**config.mk**
```make
export PLATFORM = asap7
export DESIGN_NAME = ram_3d_stream_reader
export DESIGN_NICKNAME = d
export VERILOG_FILES = /design/src/rtl/ram_3d_stream_reader.sv
export SDC_FILE = /design/constraint.sdc
export NUM_CORES = 1
export LEC_CHECK = 0
export BUFFER_PORTS_ARGS = -buffer_cell BUFx2_ASAP7_75t_R
export CAP_MARGIN = 20
export CORE_MARGIN = 1
export CORE_UTILIZATION = 25
export CORNER = BC
export CTS_BUF_LIST = BUFx8_ASAP7_75t_R
export DETAILED_ROUTE_END_ITERATION = 8
export PLACE_DENSITY = 0.52
export REMOVE_ABC_BUFFERS = 1
export SYNTH_ARGS = -nofsm -noshare
export SYNTH_HDL_FRONTEND = slang
export SYNTH_SLANG_ARGS = --single-unit
```
**constraint.sdc**
```tcl
# times in ps, capacitances in fF
create_clock -name clk -period 280 [get_ports clk]
set_clock_uncertainty 5 [all_clocks]
set_input_delay 56 -clock clk [delete_from_list [all_inputs] [get_ports clk]]
set_output_delay 56 -clock clk [all_outputs]
set_load 10 [all_outputs]
```
**src/rtl/ram_3d_stream_reader.sv**
```systemverilog
// Read-side master for the banked feature-map RAM. Walks an address window on
// port B of every bank in lockstep, absorbs the one-cycle read latency in a
// two-entry skid FIFO and presents each all-bank word as a valid/ready beat.
module ram_3d_stream_reader #(
  parameter int RAM_NUM = 16,
  parameter int WIDTH   = 16,
  parameter int ADDRESS = 10
) (
  input  logic               clk,
  input  logic               rst,
  input  logic               start,
  input  logic [ADDRESS-1:0] base_addr,
  input  logic [ADDRESS:0]   len,
  output logic               enb,
  output logic               web,
  output logic [ADDRESS-1:0] addrb  [0:RAM_NUM-1],
  input  logic [WIDTH-1:0]   doutb  [0:RAM_NUM-1],
  output logic               m_valid,
  input  logic               m_ready,
  output logic [WIDTH-1:0]   m_data [0:RAM_NUM-1],
  output logic               m_last,
  output logic               busy,
  output logic               done
);

  typedef enum logic [1:0] {IDLE, RUN, DRAIN} state_t;

  state_t             state, state_nxt;
  logic [ADDRESS-1:0] addr_ptr;
  logic [ADDRESS:0]   issue_cnt;
  logic [ADDRESS:0]   beat_cnt;
  logic               inflight;
  logic [1:0]         fifo_count;
  logic               wr_ptr, rd_ptr;
  logic [WIDTH-1:0]   fifo_mem [0:1][0:RAM_NUM-1];
  logic               pop, launch, zero_launch;
  logic [2:0]         occupancy;

  assign pop         = m_valid & m_ready;
  assign launch      = (state == IDLE) & start & (len != '0);
  assign zero_launch = (state == IDLE) & start & (len == '0);

  // Reads already committed (queued or in the RAM pipe) once this cycle's pop
  // leaves; a new read is only issued if it still fits in the two-entry FIFO.
  assign occupancy = {1'b0, fifo_count} + {2'b00, inflight} - {2'b00, pop};
  assign enb       = (state == RUN) && (issue_cnt != '0) && (occupancy < 3'd2);
  assign web       = 1'b0;

  assign m_valid = (fifo_count != 2'd0);
  assign m_last  = m_valid && (beat_cnt == (ADDRESS+1)'(1));
  assign busy    = (state != IDLE);

  // Fan the shared address out to every bank and expose the FIFO head.
  always_comb begin
    for (int i = 0; i < RAM_NUM; i++) begin
      addrb[i]  = addr_ptr;
      m_data[i] = fifo_mem[rd_ptr][i];
    end
  end

  // Next-state logic for the window sequencer.
  // NOTE: assigning the default first keeps every path driven, so no latch is inferred.
  always_comb begin
    state_nxt = state;
    case (state)
      IDLE:    if (launch) state_nxt = RUN;
      RUN:     if (enb && issue_cnt == (ADDRESS+1)'(1)) state_nxt = DRAIN;
      DRAIN:   if (pop && m_last) state_nxt = IDLE;
      default: state_nxt = IDLE;
    endcase
  end

  // State register.
  // NOTE: sequential state uses non-blocking assignments so every flop samples pre-edge values.
  always_ff @(posedge clk or negedge rst) begin
    if (!rst) state <= IDLE;
    else      state <= state_nxt;
  end

  // Address pointer, issue/beat counters, read-in-flight flag and done pulse.
  always_ff @(posedge clk or negedge rst) begin
    if (!rst) begin
      addr_ptr  <= '0;
      issue_cnt <= '0;
      beat_cnt  <= '0;
      inflight  <= 1'b0;
      done      <= 1'b0;
    end else begin
      inflight <= enb;
      done     <= (pop & m_last) | zero_launch;
      if (launch) begin
        addr_ptr  <= base_addr;
        issue_cnt <= len;
        beat_cnt  <= len;
      end else begin
        if (enb) begin
          addr_ptr  <= addr_ptr + ADDRESS'(1);
          issue_cnt <= issue_cnt - (ADDRESS+1)'(1);
        end
        if (pop) beat_cnt <= beat_cnt - (ADDRESS+1)'(1);
      end
    end
  end

  // Two-entry FIFO: captures returning read data, releases the head on pop.
  // NOTE: the storage is reset too, so m_data reads zero out of reset and after an abort.
  always_ff @(posedge clk or negedge rst) begin
    if (!rst) begin
      wr_ptr     <= 1'b0;
      rd_ptr     <= 1'b0;
      fifo_count <= 2'd0;
      for (int e = 0; e < 2; e++)
        for (int i = 0; i < RAM_NUM; i++)
          fifo_mem[e][i] <= '0;
    end else begin
      if (inflight) begin
        for (int i = 0; i < RAM_NUM; i++) fifo_mem[wr_ptr][i] <= doutb[i];
        wr_ptr <= ~wr_ptr;
      end
      if (pop) rd_ptr <= ~rd_ptr;
      case ({inflight, pop})
        2'b10:   fifo_count <= fifo_count + 2'd1;
        2'b01:   fifo_count <= fifo_count - 2'd1;
        default: fifo_count <= fifo_count;
      endcase
    end
  end

  // The issue throttle guarantees a capture never lands on a full FIFO.
  always @(posedge clk) begin
    if (rst) begin
      assert (!(inflight && !pop && fifo_count == 2'd2))
        else $fatal(1, "ram_3d_stream_reader: fifo overflow");
    end
  end

endmodule

```
==> results.md, run 1 <==
* Cell Area, Synth at 402 µm²
* R2r setup slk at 49 ps
* PwrDens at 48400 nW/µm²
* Sequential-to-total area share from yosys stat at 0.520
* Setup violators final at 256
* Min setup slack post-route at -37.5 ps
* H-tree depth at 3
* LEAKAGE at 308 nW
* Maximum number of pins on one net before global-route repair at 72
* Die area at 1770 µm²
* CP endpoint kind: primary output
* Syn_area_per_cell at 0.140 µm²
* Grt ovf at 0
* Post-route DRC violation count at 0
* Cell Rows at 148
* First-pass GRT wire length at 18.4 mm
* Synth unique cells at 40
* Number of global-route vias before repair at 30300
* Finished Cell Area at 581 µm²
* Final Cycle Share at 1.13
* Number of buffers created by CTS at 73
* Die height at 42.1 µm
* Critical Path RT at 219 ps
* Violated checks: setup timing
* Relative slew slack at 0.508
* Peak VDD IR at 0.0142 V
* DR WL/cell at 2.53 µm
* Hpwl dp at 8.38 mm
* Initial Util at 0.251
* N_diodes at 0
* Area grow syn2layout at 44.4%
* Synthesized flop and latch total at 552
* CTS Root Cell: BUFx8
* Vias/cell at 6.54
* Fin. Hold Viols at 0
* Register area at 209 µm²
* Max Freq at 3.15 GHz
* CP Class: reg2out
* Clk sinks at 552
* Worst-path fanout max at 6
* Die Wd at 42.1 µm
* Max-cap violations at 0
* Placer congestion estimate at 0.571
* Yosys warns at 1
* Bufs on Longest Clock Path at 3
* Initial DRT Pass Iterations at 4
* Antenna viol nets, final at 0
* Hold Path Class: in2reg
* Core outline area at 1600 µm²
* Worst slew pin tran at 157 ps
* Via count at 32900
* Multi-input gate area at 165 µm²
* Worst-Skew Late Latency at 72 ps
* Sum Neg Setup Slack at -6757 ps
* Share of layout cells above drive strength 1 at 0.491
* Clock transition at the registers of the reported paths at 12 ps
* Drt total wl at 12.7 mm
* Synth Instances at 2863
* Final max-slew violation count at 0
* Placed Instance Area at 474 µm²
* I/O pin cnt at 703
* Status: complete, but fails checks
* Fin nets at 4877
* Min Tclk post-route at 318 ps
* Commonest non-fill, non-tap cell in the layout: BUFx2
* RSZ-0062 raised after global routing: yes
* Total GRT Usage at 0.0839
* Critical Path Start Type: flop
* IO Port Bufs at 701
* Iter 0 DRT Violations at 739
* WP data arrival at 257 ps
* Fin util at 0.363
* # fillers at 7686
* Worst slack after detailed placement at 16.4 ps
* CTS tree: done
* Most frequent cells in the layout: BUFx2, DFFASRHQNx1, TIEHIx1, AO21x1, INVx1
## power by group
| part | switching [mW] | internal [mW] |
|---|---|---|
| logic | 11.1 | 8.12 |
| clock network | 1.18 | 1.50 |
| registers | 1.11 | 5.12 |
## layout make-up
cell class,instances,area share
Inverter,283,0.0215
Tap cell,371,0.0186
Multi-Input combinational cell,1693,0.284
Clock inverter,40,0.00387
Timing Repair Buffer,1440,0.242
Clock buffer,91,0.0274
Tie cell,553,0.0416
Sequential cell,552,0.360
## critical path: stages (launching register included)
cell and delay [ps]:
DFFASRHQNx1 48, BUFx6f 20, BUFx12f 16, BUFx12f 15, BUFx12f 18, BUFx6f 14, NAND2x2 5, OA21x2 18
BUFx6f 16
## path summary, 6_finish.rpt
path                                     startpoint                   endpoint  depth (start not counted)
setup / recovery                 rd_ptr$_DFFE_PN0P_                m_data[179]                          8
hold / removal                         base_addr[0]    addr_ptr[0]$_DFFE_PN0P_                          4
min in group asynchronous                       rst  fifo_mem[314]$_DFFE_PN0P_                          3
setup reg to reg            addr_ptr[0]$_DFFE_PN0P_    addr_ptr[9]$_DFFE_PN0P_                          5
hold reg to reg            fifo_mem[11]$_DFFE_PN0P_   fifo_mem[11]$_DFFE_PN0P_                          2
max in group asynchronous                       rst   fifo_mem[70]$_DFFE_PN0P_                          4
## state kept, by name (all words and copies together), names as in the netlist
| name | count |
|---|---|
| issue_cnt | 11 |
| rd_ptr | 1 |
| fifo_mem | 512 |
| fifo_count | 2 |
| inflight | 1 |
| state | 2 |
| done | 1 |
| wr_ptr | 1 |
| beat_cnt | 11 |
| addr_ptr | 10 |
## what timing repair did
action,CTS,global route
resized for setup,895,205
hold buffers,542,0
pin swaps,78,70
gates cloned,44,5
setup buffers,56,17
setup endpoints to repair,304,325
endpoints found under the hold margin,586,0
## through the flow
| step | std cells | total power [mW] | hold WS (ps) |
|---|---|---|---|
| 2_1_floorplan | 3081 | 12.2 | 34.1 |
| 3_3_place_gp | 4240 | 21.7 | 42.3 |
| 3_5_place_dp | 4240 | 21.7 | 42.3 |
| 4_1_cts | 5013 | 27.6 | 0.0130 |
| 5_1_grt | 5023 | 28.9 | 3.98 |
| 6_report | 5023 | 28.1 | 11.2 |
## kinds of logic (layout without fill, tap and decap cells)
logic type,count (synthesis),count (layout),synth area share
buffers and inverters,616,1854,0.0924
xor gates and xnor gates,18,18,0.00725
other,2,553,0.000218
DFF,552,552,0.520
and+or+nand+nor,847,847,0.186
AOI/OAI and AO/OA,828,828,0.193
## synthesized netlist by cell type
cell type	n	area (µm²)
AND4x1	7	0.714
AND4x2	1	0.117
AO21x1	530	46.4
AO221x1	1	0.146
INVx1	282	12.3
OR4x1	6	0.612
BUFx3	3	0.262
AOI211x1	3	0.525
AOI21x1	3	0.350
AND5x1	5	0.583
AO221x2	5	0.802
BUFx12f	1	0.262
OA211x2	5	0.583
BUFx2	326	23.8
NOR3x1	1	0.160
AO31x2	1	0.233
AND2x4	1	0.146
OR3x2	1	0.102
AND3x1	18	1.57
XOR2x2	1	0.160
AND2x2	269	23.5
AO32x1	6	0.700
OR5x1	4	0.467
BUFx6f	3	0.437
XNOR2x2	15	2.41
OA21x2	261	26.6
NOR2x1	259	22.7
AND3x4	1	0.204
OR3x1	5	0.437
DFFASRHQNx1	552	209
AO21x2	3	0.306
INVx4	1	0.0875
TIEHIx1	1	0.0437
XNOR2x1	2	0.350
TIELOx1	1	0.0437
OAI21x1	10	1.17
OR4x2	1	0.117
OR2x2	6	0.525
NAND2x1	261	22.8
NAND3x1	1	0.160
## layer usage
| layer | wire [µm] | vias to the layer above | global-route usage |
|---|---|---|---|
| M1 | - | 11900 | - |
| M5 | 554 | 3 | 0.0241 |
| M4 | 1340 | 502 | 0.0301 |
| M6 | 0 | 3 | 0 |
| M7 | 2 | - | 0 |
| M2 | 4910 | 18400 | 0.195 |
| M3 | 5890 | 2048 | 0.163 |
Power figures use the tool's default switching activity.
==> run 2, diff against run 1 <==
- ABC_AREA: default -> 1
- REMOVE_ABC_BUFFERS: 1 -> default
==> run 2 against run 1 <==
  * The flow still finishes with violations (setup timing)
  * Largest power group unchanged
  * Critical endpoint is now m_data[165]
  * Cell count increased by 0.30%
  * Cell area decreased by 4.7%
  * Critical path depth down 2
==> results.md, run 2 <==
* Sw Ratio at 0.496
* DR WL/cell at 2.45 µm
* Worst-path fanout max at 28
* Via count at 33400
* Syn_area_per_cell at 0.137 µm²
* Relative slew slack at 0.386
* Finished Cell Area at 553 µm²
* Critical Path Start Type: flop
* Largest registers: fifo_mem x512, beat_cnt x11, issue_cnt x11
* Cells after DPL at 4337
* Most frequent cells in the layout: BUFx2, AO21x1, DFFASRHQNx1, TIEHIx1, NOR2x1
* CP Buf/Inv Count at 4
* Fin. Hold Viols at 0
* Slowest cell on crit path: DFFASRHQNx1
* Max-cap violations at 0
* Commonest non-fill, non-tap cell in the layout: BUFx2
* WP data arrival at 252 ps
* Cell Rows at 148
* Bufs on Longest Clock Path at 3
* Clk sinks at 552
* WL M2 at 4.45 mm
* Area grow syn2layout at 36.6%
* Min setup slack post-route at -33.0 ps
* Final max-slew violation count at 0
* Die height at 42.3 µm
* Max reg flops at 512
* Critical Path RT at 219 ps
* Maximum number of pins on one net before global-route repair at 84
* Clock transition at the registers of the reported paths at 12 ps
* Die Wd at 42.3 µm
* Worst-path cell chain: BUFx6f -> BUFx3 -> BUFx12f -> NOR2x1 -> AO21x1 -> BUFx4f
* Top-count cell post-synth: AO21x1
* Placer congestion estimate at 0.565
* CTS tree: done
* Synth unique cells at 29
* Max Freq at 3.19 GHz
* Hold Path Class: in2async
* Status: complete, but fails checks
* Worst hold slack at 8.48 ps
* Worst-Skew Late Latency at 73 ps
* Hpwl dp at 8.32 mm
* N_diodes at 0
* Synth cell count leaders: AO21x1, DFFASRHQNx1, NOR2x1
* Fin nets at 4896
* Family with the most delay on the worst path: buffers and inverters
* WL M4 at 1.30 mm
* Core outline area at 1610 µm²
* H-tree depth at 3
* Violated checks: setup timing
* Number of buffers created by CTS at 72
* Final cell count without fillers at 5038
* Primary FF master, synth: DFFASRHQNx1
* Sequential-to-total area share from yosys stat at 0.516
* Most flops, register: fifo_mem
* Initial Util at 0.252
* # fillers at 7784
* Setup violators final at 287
* Synth top area cells: DFFASRHQNx1, AO21x1, NOR2x1, BUFx2, AND3x1
* Yosys warns at 1
* Max incr delay on CP at 50 ps
* Share of synthesized registers carrying an async set or reset at 1.00
* Part of the power in registers at 0.242
* Antenna viol nets, final at 0
* Sum Neg Setup Slack at -6472 ps
* Worst slack after detailed placement at 32.7 ps
* M3 WL at 5.98 mm
* Cell Area, Synth at 405 µm²
* Part of the power in combinational logic at 0.653
* Iter 0 DRT Violations at 706
* Vias/cell at 6.63
* Placed Instance Area at 479 µm²
* P_sw at 12.6 mW
* Min Tclk post-route at 313 ps
* Post-route DRC violation count at 0
* Initial DRT Pass Iterations at 4
* CP Class: reg2out
* R2R cell count at 5
* Fin util at 0.344
* Synth Instances at 2953
* Synthesized flop and latch total at 552
* Uppermost layer routed: M6
* Final Cycle Share at 1.12
* I/O pin cnt at 703
* Cell-internal power at 12.8 mW
* Area leader, netlist: DFFASRHQNx1
* CP Depth at 6
* Grt ovf at 0
* LEAKAGE at 264 nW
* PwrDens at 46000 nW/µm²
* IO Port Bufs at 701
* RSZ-0062 raised after global routing: yes
* Die area at 1790 µm²
* Total power at 25.5 mW
* Share of layout cells above drive strength 1 at 0.338
* Drt total wl at 12.3 mm
* Clk network pwr share at 0.105
* Worst slew pin tran at 197 ps
* Total GRT Usage at 0.0797
* Yosys top cell area share at 0.516
* CTS Root Cell: BUFx8
* Peak VDD IR at 0.0120 V
* First-pass GRT wire length at 18.0 mm
* Number of global-route vias before repair at 30600
* CP endpoint kind: primary output
run 2: logic make-up after synthesis:
family / Yosys count / share of synthesized area
flops: 552 / 0.516
xor+xnor: 18 / 0.00713
buf+inv: 650 / 0.0963
other cells: 2 / 0.000216
simple gates: 886 / 0.194
compound gates: 845 / 0.186
run 2: path summary, 6_finish.rpt:
check                                             to  slack (ps)                       from
hold / removal             fifo_mem[111]$_DFFE_PN0P_           8                        rst
hold reg to reg            fifo_mem[504]$_DFFE_PN0P_          43  fifo_mem[504]$_DFFE_PN0P_
setup reg to reg           fifo_mem[216]$_DFFE_PN0P_          34         wr_ptr$_DFFE_PN0P_
min in group clk           fifo_mem[282]$_DFFE_PN0P_          12                  doutb[26]
setup / recovery                         m_data[165]         -33         rd_ptr$_DFFE_PN0P_
max in group asynchronous    fifo_mem[3]$_DFFE_PN0P_         139                        rst
run 2: routing by layer:
layer / vias to the layer above / GRT usage
M6: 0 / 0.000103
M3: 2125 / 0.161
M4: 501 / 0.0301
M5: 6 / 0.0273
M1: 12200 / -
M2: 18600 / 0.172
M7: - / 0
run 2: cell type report:
class	count	area, µm²	share of cell area
repair buffers	1394	120	0.217
well taps	371	10.8	0.0195
inverters	293	12.9	0.0234
clock buffers	92	16.1	0.0291
multi-input cells	1749	158	0.286
tie cells	553	24.2	0.0437
clock inverters	34	1.87	0.00337
flip-flops and latches	552	209	0.378
run 2: timing repair:
action | CTS | global route
hold buffers | 545 | 0
pin swaps | 2 | 10
setup endpoints to repair | 354 | 356
setup buffers | 4 | 17
resized for setup | 156 | 331
gates cloned | 2 | 8
endpoints found under the hold margin | 592 | 0
run 2: worst reg2reg max path, delay by kind of cell, from the launching register on:
kind | cells | stage delay, ps
and+or+nand+nor | 2 | 73
buffers and inverters | 2 | 61
AOI/OAI and AO/OA | 1 | 15
DFF | 1 | 77
run 2: power groups by stage:
stage / combinational [mW] / sequential, mW / clock (mW)
after global placement: 15.2 / 6.20 / 0
after detailed placement: 15.2 / 6.20 / 0
after CTS: 15.8 / 6.15 / 2.73
after global routing: 17.1 / 6.25 / 2.83
after floorplan: 12.7 / 6.06 / 0
final: 16.6 / 6.17 / 2.68
==> run 3, diff against run 2 <==
- CTS_BUF_LIST: BUFx8_ASAP7_75t_R -> default
==> run 3 against run 2 <==
  * The flow still finishes with violations (setup timing)
  * Clock power fell by 2%
  * Routed wire length fell by 1.2%
  * Hold slack got worse by 0.29 ps
  * Sequential share of layout area fell by 0.31 points
  * First-iteration DRC count fell by 0.71%
  * Cell area rose by 0.83%
  * Worst setup slack got worse by 1.7 ps
  * Sequential power barely moved
  * Critical path type unchanged
  * Highest routed layer unchanged
  * Global-route usage fell by 0.15 points
  * Non-clock buffer count rose by 86
==> results.md, run 3 (same netlist as run 2, synthesis figures left out) <==
* Status: complete, but fails checks
* Violated checks: setup timing
* Slowest cell on crit path: DFFASRHQNx1
* Iter 0 DRT Violations at 701
* Die height at 42.3 µm
* Cell Rows at 148
* Final Cycle Share at 1.12
* Number of global-route vias before repair at 30500
* Most used cell, CP: BUFx6f
* Final max-slew violation count at 0
* Number of buffers created by CTS at 35
* Worst slew pin tran at 199 ps
* Bufs on Longest Clock Path at 3
* Finished Cell Area at 558 µm²
* Max-cap violations at 0
* R2R cell count at 5
* Grt ovf at 0
* Share of layout cells above drive strength 1 at 0.347
* Initial Util at 0.252
* CTS Root Cell: BUFx8
* Max reg flops at 512
* Vias/cell at 6.55
* Max Freq at 3.18 GHz
* PwrDens at 46200 nW/µm²
* Fin. Hold Viols at 0
* IO Port Bufs at 701
* Setup violators final at 290
* Critical Path RT at 219 ps
* Largest registers: fifo_mem x512, beat_cnt x11, issue_cnt x11
* I/O pin cnt at 703
* H-tree depth at 2
* Post-route DRC violation count at 0
* Min Tclk post-route at 315 ps
* Min setup slack post-route at -34.7 ps
* Area grow syn2layout at 37.7%
* Sum Neg Setup Slack at -6866 ps
* RSZ-0062 raised after global routing: yes
* Worst-Skew Late Latency at 74 ps
* Family with the most delay on the worst path: buffers and inverters
* # fillers at 7760
* WP data arrival at 254 ps
* Die Wd at 42.3 µm
* First-pass GRT wire length at 17.8 mm
* Relative slew slack at 0.379
* R2r setup slk at 28 ps
* R2r endpoint: fifo_mem[64]$_DFFE_PN0P_
* Initial DRT Pass Iterations at 4
* Hold endpoint: fifo_mem[507]$_DFFE_PN0P_
* Core outline area at 1610 µm²
* CTS tree: done
* Antenna viol nets, final at 0
* Hold Path Class: in2reg
* LEAKAGE at 267 nW
* Total GRT Usage at 0.0782
* Beginning of the worst register-to-register path: wr_ptr$_DFFE_PN0P_
* Clk sinks at 552
* Clock transition at the registers of the reported paths at 18 ps
* CP endpoint kind: primary output
* N_diodes at 0
* Worst hold slack at 8.19 ps
* Die area at 1790 µm²
* CP Class: reg2out
* Via count at 33200
* Worst-path cell chain: BUFx6f -> BUFx6f -> BUFx10 -> NOR2x1 -> AO21x1 -> BUFx3
* Placer congestion estimate at 0.565
* Placed Instance Area at 479 µm²
* Worst hold path depth at 4
* Critical Path Start Type: flop
* Max incr delay on CP at 51 ps
* Fin util at 0.347
* Peak VDD IR at 0.0120 V
* Most flops, register: fifo_mem
* Most frequent cells in the layout: BUFx2, AO21x1, DFFASRHQNx1, TIEHIx1, NOR2x1
* CP Buf/Inv Count at 4
* Maximum number of pins on one net before global-route repair at 84
* Hpwl dp at 8.32 mm
* Commonest non-fill, non-tap cell in the layout: BUFx2
* DR WL/cell at 2.41 µm
* Fin nets at 4945
* Drt total wl at 12.2 mm
* Hold wc startpoint: doutb[251]
* Worst-path fanout max at 24
==> run 3: cell types whose count changed in the layout (fill, tap and decap cells not counted), moves of 5 or more <==
cell and delta:
BUFx16f +31, NOR2x2 +5, BUFx3 +15, INVx2 -5
BUFx12 +5, INVx1 -22, BUFx2 +77, NOR2x1 -5
BUFx8 -75
==> run 3: timing repair <==
item	CTS	global route
endpoints found under the hold margin	590	0
setup buffers	4	17
endpoints found under the setup margin	354	367
resized for setup	156	342
pin swaps	2	11
hold buffers	631	0
gates cloned	2	8
==> run 3: area by class of cell <==
cell class | instances | area [µm²] | share of cell area
well taps | 371 | 10.8 | 0.0194
clock inverters | 8 | 1.84 | 0.00329
inverters | 293 | 12.9 | 0.0232
flip-flops and latches | 552 | 209 | 0.375
multi-input cells | 1749 | 159 | 0.284
clock buffers | 55 | 14.2 | 0.0255
tie cells | 553 | 24.2 | 0.0433
repair buffers | 1480 | 126 | 0.226
==> run 3: worst min-delay path, delay by kind of cell <==
| family | cells | cell delay, ps |
|---|---|---|
| buffers and inverters | 2 | 24 |
| AO/OA/AOI/OAI | 1 | 12 |
| AND/OR/NAND/NOR | 1 | 11 |
==> run 3: per-stage QoR <==
step	total power [mW]	setup WS, ps	instances
floorplan	18.7	24.1	3504
global placement	21.4	33.7	4337
detailed placement	21.4	32.7	4337
CTS	24.9	-44.3	5037
global route	26.5	-50.4	5061
finish	25.8	-34.7	5061
==> run 3: worst max path at each step <==
stage | depth (start not counted) | slack [ps] | start | end
after global routing | 5 | -50 | rd_ptr$_DFFE_PN0P_ | m_data[187]
after detailed placement | 6 | 33 | rd_ptr$_DFFE_PN0P_ | m_data[113]
after CTS | 5 | -44 | rd_ptr$_DFFE_PN0P_ | m_data[230]
after global placement | 6 | 34 | rd_ptr$_DFFE_PN0P_ | m_data[113]
final | 6 | -35 | rd_ptr$_DFFE_PN0P_ | m_data[40]
after floorplan | 7 | 24 | addr_ptr[2]$_DFFE_PN0P_ | addr_ptr[7]$_DFFE_PN0P_
==> run 3: per-layer routing <==
layer  routed length (µm)  global-route usage
M2                   4420               0.172
M3                   5930               0.160
M4                   1270              0.0279
M5                    558              0.0235
M6                      2            0.000103
M7                      0                   0
==> run 3: report_power, final <==
part	total, mW	leakage, nW	internal [mW]	switching, mW
registers	6.17	63.5	5.17	0.999
clock network	2.62	14.9	1.45	1.17
logic	17.0	189	6.43	10.5
